$ cat src/rtl/new_task_stream_arbiter.sv
// Round-robin packet arbiter merging per-accelerator new-task streams into one output stream.
// Optional stall watchdog is built when NEW_TASK_ARB_WATCHDOG_EN is defined.
module new_task_stream_arbiter #(
  parameter int NUM_ACCS  = 16,
  parameter int ACC_BITS  = $clog2(NUM_ACCS),
  parameter int WD_CYCLES = 1024
) (
  input  logic                   clk,
  input  logic                   rst,
  input  logic [NUM_ACCS-1:0]    in_tvalid,
  output logic [NUM_ACCS-1:0]    in_tready,
  input  logic [NUM_ACCS*64-1:0] in_tdata,
  input  logic [NUM_ACCS-1:0]    in_tlast,
  input  logic [NUM_ACCS*5-1:0]  in_tdest,
  output logic                   outStream_tvalid,
  input  logic                   outStream_tready,
  output logic [63:0]            outStream_tdata,
  output logic                   outStream_tlast,
  output logic [ACC_BITS-1:0]    outStream_tid,
  output logic [4:0]             outStream_tdest,
  output logic                   wd_error
);

  localparam int BEAT_W = 64 + 1 + 5 + ACC_BITS;
  localparam logic [ACC_BITS-1:0] LAST_ACC = ACC_BITS'(NUM_ACCS - 1);

  typedef enum logic {
    ARB  = 1'b0,
    XFER = 1'b1
  } state_t;

  state_t              state;
  state_t              state_next;
  logic [ACC_BITS-1:0] grant;
  logic [ACC_BITS-1:0] grant_next;
  logic [ACC_BITS-1:0] rr_ptr;
  logic [ACC_BITS-1:0] rr_ptr_next;

  logic                scan_found;
  logic [ACC_BITS-1:0] scan_pick;
  logic [ACC_BITS-1:0] scan_idx;
  int                  scan_sum;

  logic [1:0]          count;
  logic [BEAT_W-1:0]   head_beat;
  logic [BEAT_W-1:0]   tail_beat;
  logic [BEAT_W-1:0]   in_beat;
  logic                pop;
  logic                full;
  logic                beat_ok;
  logic [63:0]         sel_data;
  logic                sel_last;
  logic [4:0]          sel_dest;

  // Round-robin scan starting at rr_ptr, wrapping past the last accelerator.
  always_comb begin
    scan_found = 1'b0;
    scan_pick  = '0;
    scan_idx   = '0;
    scan_sum   = 0;
    for (int k = 0; k < NUM_ACCS; k++) begin
      scan_sum = int'(rr_ptr) + k;
      if (scan_sum >= NUM_ACCS) begin
        scan_sum = scan_sum - NUM_ACCS;
      end
      scan_idx = ACC_BITS'(scan_sum);
      if (!scan_found && in_tvalid[scan_idx]) begin
        scan_found = 1'b1;
        scan_pick  = scan_idx;
      end
    end
  end

  assign sel_data = in_tdata[64*grant +: 64];
  assign sel_last = in_tlast[grant];
  assign sel_dest = in_tdest[5*grant +: 5];
  assign in_beat  = {sel_data, sel_last, sel_dest, grant};

  assign pop     = (count != 2'd0) && outStream_tready;
  assign full    = (count == 2'd2) && !pop;
  assign beat_ok = (state == XFER) && in_tvalid[grant] && !full;

  always_ff @(posedge clk) begin
    if (rst) begin
      state  <= ARB;
      grant  <= '0;
      rr_ptr <= '0;
    end else begin
      state  <= state_next;
      grant  <= grant_next;
      rr_ptr <= rr_ptr_next;
    end
  end

  // Grant is held from the first beat until tlast is accepted; a source going idle never loses it.
  always_comb begin
    state_next  = state;
    grant_next  = grant;
    rr_ptr_next = rr_ptr;
    in_tready   = '0;
    case (state)
      ARB: begin
        if (scan_found) begin
          grant_next = scan_pick;
          state_next = XFER;
        end
      end
      XFER: begin
        in_tready[grant] = !full;
        if (beat_ok && sel_last) begin
          rr_ptr_next = (grant == LAST_ACC) ? '0 : grant + 1'b1;
          state_next  = ARB;
        end
      end
      default: state_next = ARB;
    endcase
  end

  always_ff @(posedge clk) begin
    if (rst) begin
      count <= 2'd0;
    end else begin
      case (count)
        2'd0: begin
          if (beat_ok) count <= 2'd1;
        end
        2'd1: begin
          if (beat_ok && !pop) count <= 2'd2;
          else if (!beat_ok && pop) count <= 2'd0;
        end
        default: begin
          if (pop && !beat_ok) count <= 2'd1;
        end
      endcase
    end
  end

  // Payload registers carry no reset; occupancy alone decides what is valid.
  always_ff @(posedge clk) begin
    case (count)
      2'd0: begin
        if (beat_ok) head_beat <= in_beat;
      end
      2'd1: begin
        if (beat_ok && pop) head_beat <= in_beat;
        else if (beat_ok) tail_beat <= in_beat;
      end
      default: begin
        if (pop) begin
          head_beat <= tail_beat;
          if (beat_ok) tail_beat <= in_beat;
        end
      end
    endcase
  end

  assign outStream_tvalid = (count != 2'd0);
  assign {outStream_tdata, outStream_tlast, outStream_tdest, outStream_tid} = head_beat;

`ifdef NEW_TASK_ARB_WATCHDOG_EN
  localparam int WD_BITS = (WD_CYCLES > 1) ? $clog2(WD_CYCLES) : 1;
  localparam logic [WD_BITS-1:0] WD_LIMIT = WD_BITS'(WD_CYCLES - 1);

  logic [WD_BITS-1:0] wd_count;
  logic               wd_flag;

  // Counts cycles the granted source sits idle; a source blocked by a full buffer is not stalling.
  always_ff @(posedge clk) begin
    if (rst) begin
      wd_count <= '0;
      wd_flag  <= 1'b0;
    end else begin
      if (state != XFER || beat_ok) begin
        wd_count <= '0;
      end else if (!in_tvalid[grant] && wd_count != WD_LIMIT) begin
        wd_count <= wd_count + 1'b1;
      end
      if (state == XFER && wd_count == WD_LIMIT) begin
        wd_flag <= 1'b1;
      end
    end
  end

  assign wd_error = wd_flag;
`else
  assign wd_error = 1'b0;
`endif

endmodule

$ cat config.mk
export PLATFORM = asap7
export DESIGN_NAME = new_task_stream_arbiter
export DESIGN_NICKNAME = d
export VERILOG_FILES = /design/src/rtl/new_task_stream_arbiter.sv
export SDC_FILE = /design/constraint.sdc
export NUM_CORES = 1
export LEC_CHECK = 0
export ABC_AREA = 1
export ABC_CLOCK_PERIOD_IN_PS = 710
export BUFFER_PORTS_ARGS = -buffer_cell BUFx2_ASAP7_75t_R
export CAP_MARGIN = 20
export CORE_AREA = 1 1 41 41.2
export CORNER = WC
export CTS_BUF_LIST = BUFx8_ASAP7_75t_R
export DETAILED_ROUTE_END_ITERATION = 8
export DIE_AREA = 0 0 42 42.2
export PLACE_DENSITY = 0.48
export SLEW_MARGIN = 25
export SYNTH_ARGS = -nofsm -noshare
export SYNTH_HDL_FRONTEND = slang
export SYNTH_SLANG_ARGS = --single-unit
$ cat constraint.sdc
# times in ps, capacitances in fF
create_clock -name clk -period 710 [get_ports clk]
set_input_delay 0 -clock clk [delete_from_list [all_inputs] [get_ports clk]]
set_output_delay 0 -clock clk [all_outputs]
set_load 2 [all_outputs]
==> results of run 1 <==
## worst max-delay path: cells and delay by family (launching register included)
| kind | cells | cell delay (ps) |
|---|---|---|
| compound gates | 7 | 164 |
| buf+inv | 6 | 202 |
| flops | 1 | 137 |
| simple gates | 8 | 221 |
## cell usage in the layout (no fill, tap or decap), types with 50 or more instances in the layout
cell / Yosys / final
AO21x1: 236 / 235
AO221x1: 213 / 213
AO22x1: 427 / 427
AOI211x1: 70 / 70
AOI21x1: 50 / 50
BUFx2: 211 / 1424
DFFHQNx1: 159 / 158
INVx1: 206 / 200
NAND2x1: 52 / 50
NOR2x1: 292 / 282
OA21x2: 99 / 99
OAI21x1: 53 / 53
## what timing repair did
action / in CTS / in global routing
hold endpoints to repair: 43 / 0
gates cloned: 3 / 1
setup buffers: 9 / 5
gates resized for setup: 24 / 20
pin swaps: 15 / 15
hold buffers: 46 / 0
setup endpoints to repair: 5 / 62
## cells by family (layout without fill, tap and decap cells)
group	Yosys count	after routing	synth area share
compound gates	1154	1154	0.552
buf+inv	440	1749	0.105
simple gates	437	437	0.158
flops	159	159	0.179
xor+xnor	10	11	0.00625
other cells	1	1	0.000169
## power groups by stage
stage               Combinational [uW]  Sequential (uW)  Clock (uW)
detailed placement                2160              468           0
global placement                  2160              468           0
floorplan                         1600              460           0
CTS                               2200              460         190
global route                      2320              466         198
finish                            2200              460         185
## per-layer routing
metal,vias to the layer above,share of wire
M5,8,0.099
M4,795,0.16
M2,15912,0.34
M1,10902,-
M3,2796,0.41
M6,4,0.00031
M7,-,0.00013
## layout make-up
cell class,count,share of cell area
multi-input combinational,1602,0.499
timing repair buffer,1500,0.304
sequential,159,0.124
tap,371,0.0290
inverter,217,0.0263
clock inverter,15,0.00956
clock buffer,17,0.00796
tie,1,0.000117
## flip-flops by register name (all words and copies together), names as in the netlist
signal and cells:
tail_beat 74, count 2, rr_ptr 4, grant 4
state 1, head_beat 74
## worst min path at each step
stage,from,endpoint,cells after the start
after detailed placement,rst,rr_ptr[3],3
after global placement,rst,rr_ptr[3],3
final,in_tdata[374],tail_beat[64],5
after global routing,in_tdata[373],tail_beat[63],5
after CTS,in_tdata[374],tail_beat[64],5
after floorplan,rst,rr_ptr[3],2
## metrics by stage
| stage | utilization | setup WS, ps | hold slack, ps | std cells | TNS, ps |
|---|---|---|---|---|---|
| global placement | 0.225 | -30.3 | 43.9 | 3784 | -122 |
| CTS | 0.233 | -19.4 | 0.553 | 3874 | -78.8 |
| detailed placement | 0.225 | -39.2 | 43.0 | 3784 | -163 |
| floorplan | - | -0.859 | 13.2 | 2201 | -0.859 |
| finish | 0.234 | -21.5 | 14.5 | 3882 | -99.4 |
| global route | 0.234 | -54.9 | 4.58 | 3882 | -258 |
==> summary.txt, run 1 <==
Synthesis
  • Post-Synthesis Mean Instance Area: around 0.12 um2
  • Async set-or-reset flop fraction in the synthesized netlist: 0
  • Synth Instances: between 2000 and 2500
  • Commonest cells in the netlist: AO22x1 (427), NOR2x1 (292), AO21x1 (236), AO221x1 (213), BUFx2 (211)
  • Cell variety after synth: 36
  • Synth area leaders: AO22x1 (22%), DFFHQNx1 (18%), AO221x1 (12%)
  • Synthesized Nets: approximately 3300
  • Synth Warn #: 1
  • Seq cells post-synth: about 160
  • Top cell type's share of synthesized area: 0.217
  • Area leader, netlist: AO22x1
  • Cell with the most instances after synthesis: AO22x1
  • Synth Flop Type: DFFHQNx1
  • Cell Area, Synth: about 260 um2
  • Post-synthesis sequential area ratio: 0.179

Global routing
  • GR Util M3: 0.178
  • Number of global-route vias before repair: between 20000 and 30000
  • Global Route Usage Sum: 0.103
  • Pin count of the biggest net entering global routing: 59
  • M4 Usage GRT: 0.0687
  • First-pass GRT wire length: 20.8 mm
  • Busiest layer in global routing: M2
  • Gr ovfl total: 0
  • GR M2 Demand/Resource: 0.203

Worst setup path
  • Crit path kind: flip-flop to flip-flop
  • CP peak stage delay: between 100 and 150 ps
  • Worst Setup Start Kind: flip-flop
  • CP endpoint kind: flip-flop
  • Most used cell along the critical path: AOI21x1
  • Critical Path RT: 819 ps
  • CP arrival: 841 ps
  • R2R Setup Slk: -22 ps
  • Critical-path top delay cell: DFFHQNx2
  • Reg2Reg Capture Point: grant[0]
  • Worst r2r src: rr_ptr[0]
  • Cells on worst reg2reg path: 21
  • Worst setup startpoint: rr_ptr[0]
  • Critical path endpoint: grant[0]
  • Max FO, Critical Path: 6
  • Critical-path cell list: INVx4, BUFx12f, NAND2x1, AOI21x1, OAI21x1, BUFx2, AOI21x1, NOR2x1, NAND3x1, BUFx2, BUFx2, NOR2x1, INVx1, AND3x1, AND2x2, AND2x2, NAND2x1, AOI21x1, OAI21x1, AOI21x1, AOI21x1

Power
  • Worst VDD drop: around 2.2 mV
  • Leakage: about 4.2 uW
  • P_sw: approximately 1400 uW
  • Clock power frac: 0.065
  • Total power: between 2000 and 3000 uW
  • Switching share of power: 0.479
  • Internal power: ~1500 uW
  • PwrDens: approximately 7600 mW/mm2
  • Reg power frac: 0.161
  • Combinational share of power: 0.774

Cells and area
  • Register area: 46.4 um2
  • Multi-input gate area: 186 um2
  • P&R area growth vs syn: 44.4%
  • Antenna diodes: 0
  • Fillers: 7243
  • Share of layout cells above drive strength 1: 0.489
  • Final #Nets: ~4600
  • Post-route cell area: 374 um2

Route
  • DRT M2 WL: about 5.3 mm
  • Iter 0 DRT Violations: a little under 900
  • Final WL: roughly 16 mm
  • M3 wire len: around 6.5 mm
  • Drc violations: 0
  • Post-route ant nets: 0
  • Total number of vias: 30417
  • DR vias/cell: about 7.8
  • Routed wl M4: between 2 and 3 mm
  • DRT Pass-1 Iters: 5
  • Wirelength per Cell: between 4 and 5 um

Job
  • Max_cap viols: 0

Clocking
  • Root Driver: BUFx8
  • H-tree depth: 4
  • CTS Sinks: 159
  • CTS tree: built
  • Clk Latency, worst-skew pair: approximately 110 ps
  • Deepest clock path buffer count: 2
  • TritonCTS Buffers: 17
  • Clock-pin slew on the worst setup and hold paths: roughly 36 ps

Worst hold path
  • Hold Path Class: primary input to flip-flop

Die
  • Core Region: ~0.0016 mm2
  • I/O pin total: 1231
  • Horiz. Die Dim: 42 um
  • Die Y: around 42 um
  • Cell row count: between 100 and 150
  • Effective utilization at floorplan: 0.162
  • Die Area: 0.00177 mm2

STA
  • Crit path time final: 732 ps
  • Setup ws final: -21.5 ps
  • RSZ-0062 raised after global routing: true
  • Crit share post-route: 1.03
  • Clock skew: between 9 and 10 ps
  • Final hold vios: 0
  • Worst-Margin Slew: between 200 and 250 ps
  • Endpoints failing setup: 5
  • Max frequency: 1370 MHz
  • Max-slew violations: 0
  • Max_slew headroom: 0.297

Run status
  • Failing checks: setup timing
  • Outcome: finished with violations

Placement
  • DP Wirelength: 13.7 mm
  • Dpl cell area: about 360 um2
  • PortBufs: about 1200
  • GPL Wtd Cong: about 0.67
(Power assumes the default switching activity.)
==> run 2, diff against run 1 <==
--- a/config.mk
+++ b/config.mk
@@ -5,16 +5,15 @@
 export SDC_FILE = /design/constraint.sdc
 export NUM_CORES = 1
 export LEC_CHECK = 0
-export ABC_AREA = 1
 export ABC_CLOCK_PERIOD_IN_PS = 710
 export BUFFER_PORTS_ARGS = -buffer_cell BUFx2_ASAP7_75t_R
 export CAP_MARGIN = 20
-export CORE_AREA = 1 1 41 41.2
+export CORE_AREA = 1 1 41.2 41.4
 export CORNER = WC
 export CTS_BUF_LIST = BUFx8_ASAP7_75t_R
 export DETAILED_ROUTE_END_ITERATION = 8
-export DIE_AREA = 0 0 42 42.2
-export PLACE_DENSITY = 0.48
+export DIE_AREA = 0 0 42.2 42.4
+export PLACE_DENSITY = 0.52
 export SLEW_MARGIN = 25
 export SYNTH_ARGS = -nofsm -noshare
 export SYNTH_HDL_FRONTEND = slang
==> summary.txt, run 2 <==
Worst setup path
  • Top Family by Delay on Critical Path: simple AND/OR/NAND/NOR gates
  • Max FO, Critical Path: 8
  • Worst r2r src: rr_ptr[1]
  • R2R Setup Slk: about 3.1 ps
  • CP bufs+invs: 2
  • Worst Setup Start Kind: flip-flop
  • Critical-path cell list: BUFx6f, BUFx6f, OR3x1, AO21x1, OA33x2, AND2x2, OA211x2, AND3x2, AND3x1, OR5x1, OR4x1, OA211x2
  • Critical Path RT: 807 ps
  • Critical-path top delay cell: DFFHQNx2
  • Crit path kind: flip-flop to flip-flop
  • CP arrival: ~800 ps
  • Cells on worst reg2reg path: 12
  • CP endpoint kind: flip-flop
  • Reg2Reg Capture Point: grant[2]
  • CP peak stage delay: between 100 and 150 ps

Die
  • Die Y: approximately 42 um
  • Effective utilization at floorplan: 0.206
  • Cell row count: between 100 and 150
  • I/O pin total: ~1200
  • Horiz. Die Dim: around 42 um
  • Die Area: about 0.0018 mm2
  • Core Region: roughly 0.0016 mm2

Route
  • Final WL: between 15 and 20 mm
  • Post-route ant nets: 0
  • Total number of vias: approximately 37000
  • Wirelength per Cell: between 3 and 4 um
  • Drc violations: 0
  • DR vias/cell: between 7 and 8
  • DRT Pass-1 Iters: 5
  • Iter 0 DRT Violations: 940

Synthesis
  • Synth area leaders: OA211x2 (24%), NAND2x1 (16%), DFFHQNx1 (14%)
  • Cell Area, Synth: ~330 um2
  • Post-Synthesis Mean Instance Area: ~0.095 um2
  • Synth Flop Type: DFFHQNx1
  • Area leader, netlist: OA211x2
  • Commonest cells in the netlist: OA211x2 (679), INVx1 (667), NAND2x1 (618), OR3x1 (378), BUFx2 (300)
  • Synth Instances: ~3500
  • Cell with the most instances after synthesis: OA211x2
  • Seq cells post-synth: ~160
  • Synthesized Nets: approximately 4600
  • Post-synthesis sequential area ratio: 0.140
  • Top cell type's share of synthesized area: 0.238
  • Async set-or-reset flop fraction in the synthesized netlist: 0
  • Cell variety after synth: 42
  • Synth Warn #: 1

Placement
  • DP Wirelength: ~14 mm
  • GPL Wtd Cong: 0.623
  • Dpl cell area: roughly 420 um2
  • PortBufs: 1229
  • Setup Slack @ Placement: approximately 11 ps

Job
  • Max_cap viols: 0

Power
  • Worst VDD drop: ~2.5 mV
  • Leakage: about 5 uW
  • PwrDens: roughly 7000 mW/mm2

Worst hold path
  • Hold Startpoint: rst
  • Hold Path Class: primary input to flip-flop
  • Hold endpoint: state
  • Hold path depth: 6

STA
  • Max_slew headroom: 0.240
  • Worst-Margin Slew: roughly 240 ps
  • Crit path time final: 707 ps
  • Endpoints failing setup: 0
  • Max-slew violations: 0
  • Max frequency: 1410 MHz
  • Clock skew: between 10 and 15 ps
  • Setup ws final: roughly 3.1 ps
  • RSZ-0062 raised after global routing: true
  • Final hold vios: 0
  • Crit share post-route: 0.996

Cells and area
  • Final #Nets: ~5700
  • Most common cell after layout, fill and taps aside: BUFx2
  • Largest regs: head_beat: 74 flops, tail_beat: 74 flops
  • Commonest non-fill, non-tap cells in the layout: BUFx2 (1313), OA211x2 (679), INVx1 (665)
  • Antenna diodes: 0
  • Share of layout cells above drive strength 1: 0.484
  • P&R area growth vs syn: 29.7%
  • Post-route cell area: about 430 um2

Clocking
  • TritonCTS Buffers: 17
  • H-tree depth: 4
  • Deepest clock path buffer count: 2
  • Clk Latency, worst-skew pair: roughly 110 ps
  • CTS tree: built
  • Root Driver: BUFx8
  • Clock-pin slew on the worst setup and hold paths: around 27 ps
  • CTS Sinks: between 150 and 200

Run status
  • Outcome: complete, no violations

Global routing
  • First-pass GRT wire length: between 20 and 25 mm
  • Global Route Usage Sum: 0.107
  • Number of global-route vias before repair: 33595
  • Gr ovfl total: 0
  • Pin count of the biggest net entering global routing: 77
[run 2: cell families after synthesis]
| group | after synthesis | share of synthesized area |
|---|---|---|
| other | 1 | 0.000132 |
| AO/OA/AOI/OAI | 931 | 0.321 |
| XOR/XNOR | 15 | 0.00724 |
| buffers and inverters | 985 | 0.160 |
| flip-flops | 159 | 0.140 |
| AND/OR/NAND/NOR | 1399 | 0.372 |
[run 2: worst max-delay path by stage]
stage,startpoint,depth (start not counted),slack [ps],endpoint
final,rr_ptr[1],12,3,grant[2]
after global routing,rr_ptr[1],12,-5,grant[2]
after CTS,rr_ptr[1],12,5,grant[0]
after detailed placement,rr_ptr[1],12,11,grant[0]
after global placement,rr_ptr[1],12,14,grant[0]
after floorplan,rr_ptr[1],14,-14,grant[3]
[run 2: layout make-up]
type	count	area, um2
clock buffer	18	3.15
clock inverter	14	1.15
fill	8114	1180
inverter	670	29.5
multi-input combinational	2345	233
sequential	159	46.5
tap	373	10.9
tie	1	0.0437
timing repair buffer	1405	107
[run 2: metal layers]
metal,track usage,wire length [um]
M2,0.217,5830
M6,0,0
M3,0.195,7170
M5,0.0567,1460
M7,0,0
M4,0.0590,2140
[run 2: worst reg2reg max path: cells and delay by family (launching register included)]
kind,cells,stage delay [ps]
simple gates,6,286
buf+inv,2,76
compound gates,4,214
flops,1,123
[run 2: report_power, final]
part | total (uW) | switching, uW | internal [uW] | leakage [uW]
clock | 164 | 89.7 | 74.4 | 0.0774
combinational | 2330 | 1150 | 1170 | 4.39
sequential | 483 | 79.0 | 403 | 0.513
[run 2: through the flow]
step | utilization | hold slack (ps) | total power (uW) | std cells | TNS, ps
6_report | 0.267 | 19.8 | 2980 | 4985 | 0
5_1_grt | 0.267 | 4.19 | 3100 | 4985 | -11.0
4_1_cts | 0.267 | 3.92 | 2970 | 4980 | 0
3_5_place_dp | 0.263 | 42.4 | 2800 | 4934 | 0
3_3_place_gp | 0.263 | 39.4 | 2790 | 4934 | 0
2_1_floorplan | - | -5.14 | 2340 | 3490 | -21.6
[run 2: repair_timing]
action	CTS	global route
pin swaps	0	2
setup buffers	4	3
endpoints found under the hold margin	6	0
endpoints found under the setup margin	1	4
hold buffers	10	0
gates cloned	0	2
resized for setup	0	4
==> run 3, diff against run 2 <==
--- a/config.mk
+++ b/config.mk
@@ -14,6 +14,7 @@
 export DETAILED_ROUTE_END_ITERATION = 8
 export DIE_AREA = 0 0 42.2 42.4
 export PLACE_DENSITY = 0.52
+export REMOVE_ABC_BUFFERS = 1
 export SLEW_MARGIN = 25
 export SYNTH_ARGS = -nofsm -noshare
 export SYNTH_HDL_FRONTEND = slang
==> summary.txt, run 3 (same netlist as run 2, synthesis figures left out) <==
Power
  • Clock power frac: 0.059
  • Leakage: about 5 uW
  • P_sw: 1290 uW
  • Switching share of power: 0.438
  • PwrDens: around 6900 mW/mm2
  • Reg power frac: 0.164
  • Internal power: between 1500 and 2000 uW
  • Combinational share of power: 0.777
  • Worst VDD drop: about 1.7 mV

Global routing
  • Global Route Usage Sum: 0.0999
  • GR Util M3: 0.178
  • First-pass GRT wire length: roughly 21 mm
  • M4 Usage GRT: 0.0627
  • GR M2 Demand/Resource: 0.208
  • Number of global-route vias before repair: 33494
  • Busiest layer in global routing: M2
  • Gr ovfl total: 0
  • Pin count of the biggest net entering global routing: 96

Worst hold path
  • Hold Startpoint: rst
  • Hold Path Class: primary input to flip-flop

Placement
  • GPL Wtd Cong: 0.618
  • DP Wirelength: ~13 mm
  • PortBufs: about 1200

Worst setup path
  • Critical Path RT: 811 ps
  • Critical-path top delay cell: DFFHQNx2
  • CP arrival: about 810 ps
  • Critical-path cell list: BUFx6f, INVx2, AOI211x1, OA33x2, AND2x2, AND5x2, BUFx2, OA211x2, OR5x1, OR4x1, OA211x2
  • Max FO, Critical Path: 22
  • Crit path kind: flip-flop to flip-flop
  • CP endpoint kind: flip-flop
  • Most used cell along the critical path: OA211x2
  • Worst r2r src: rr_ptr[1]
  • Worst Setup Start Kind: flip-flop
  • CP peak stage delay: roughly 110 ps
  • Worst setup startpoint: rr_ptr[1]

Route
  • Post-route ant nets: 0
  • Final WL: 15.6 mm
  • Wirelength per Cell: between 3 and 4 um
  • DR vias/cell: ~7.4
  • Drc violations: 0
  • DRT Pass-1 Iters: 5
  • Iter 0 DRT Violations: approximately 780
  • Total number of vias: ~37000

Clocking
  • Root Driver: BUFx8
  • CTS Sinks: between 150 and 200
  • H-tree depth: 4
  • Clock-pin slew on the worst setup and hold paths: 32 ps
  • TritonCTS Buffers: 17
  • Postcts setup bufs: 0
  • Deepest clock path buffer count: 2
  • Clk Latency, worst-skew pair: between 100 and 150 ps
  • CTS tree: built

Cells and area
  • Register area: 46.5 um2
  • Final #Nets: around 5700
  • Fin util: 0.267
  • Multi-input gate area: approximately 230 um2
  • Largest regs: head_beat: 74 flops, tail_beat: 74 flops
  • P&R area growth vs syn: 29.6%
  • Fillers: ~8000
  • Antenna diodes: 0
  • Commonest non-fill, non-tap cells in the layout: BUFx2 (1304), OA211x2 (679), INVx1 (663)
  • Most common cell after layout, fill and taps aside: BUFx2
  • Share of layout cells above drive strength 1: 0.482

Die
  • Effective utilization at floorplan: 0.206
  • Horiz. Die Dim: between 40 and 50 um
  • Cell row count: 149
  • I/O pin total: 1231
  • Core Region: between 0.0015 and 0.002 mm2
  • Die Y: about 42 um
  • Die Area: between 0.0015 and 0.002 mm2

STA
  • Clock skew: 8.31 ps
  • Crit share post-route: 0.994
  • Max frequency: ~1400 MHz
  • Endpoints failing setup: 0
  • Final hold vios: 0
  • Sum Neg Setup Slack: 0 ps
  • Crit path time final: between 700 and 800 ps
  • Max_slew headroom: 0.297
  • Worst-Margin Slew: 225 ps
  • Max-slew violations: 0
  • RSZ-0062 raised after global routing: true

Job
  • Max_cap viols: 0

Run status
  • Outcome: complete, no violations
run 3: cell types whose count changed in the layout (fill, tap and decap cells not counted), moves of 2 or more:
cell,delta
BUFx12,+2
BUFx12f,+4
BUFx16f,+3
BUFx2,-9
BUFx3,-17
BUFx6f,-10
CKINVDCx5p33,+2
INVx1,-2
INVx2,-2
INVx5,+3
run 3: worst paths after layout:
check	to	slack [ps]	cells after the start
worst min register to register	head_beat[5]	78	1
worst min-delay path	state	21	6
worst max register to register	grant[2]	4	11
worst max-delay path	grant[2]	4	11
run 3: final cells by class:
type	instances	area share
timing repair buffer	1378	0.246
inverter	670	0.0686
sequential	159	0.108
multi-input combinational	2345	0.541
clock buffer	19	0.00773
tap	373	0.0253
clock inverter	13	0.00393
tie	1	0.000102
run 3: layer usage:
layer	routed length, um	share of wire
M7	0	0
M6	0	0
M5	1220	0.078
M4	2250	0.14
M3	6540	0.42
M2	5570	0.36
run 3: critical path, delay by kind of cell, from the launching register on:
kind	cells	cell delay, ps
AOI/OAI and AO/OA	4	235
buffers and inverters	3	142
and+or+nand+nor	4	213
DFF	1	108
run 3: power by group through the flow:
stage	Sequential [uW]	Clock, uW	Combinational, uW
floorplan	534	0	1270
global placement	492	0	2260
detailed placement	493	0	2270
CTS	484	180	2270
global route	491	189	2400
finish	484	175	2290
run 3: what timing repair did:
action	4_1_cts	5_1_grt
endpoints found under the hold margin	13	0
hold buffers	8	0
resized for setup	0	6
setup endpoints to repair	0	9
run 3: per-stage QoR:
step,worst slack [ps],total power (uW),hold WS [ps],std cells,instance area [um2]
floorplan,-6637,1800,-5.09,3175,308
global placement,13.1,2750,39.9,4904,421
detailed placement,12.6,2760,39.6,4904,421
CTS,5.88,2940,15.8,4944,427
global route,-7.56,3080,17.0,4958,430
finish,3.92,2950,20.9,4958,430
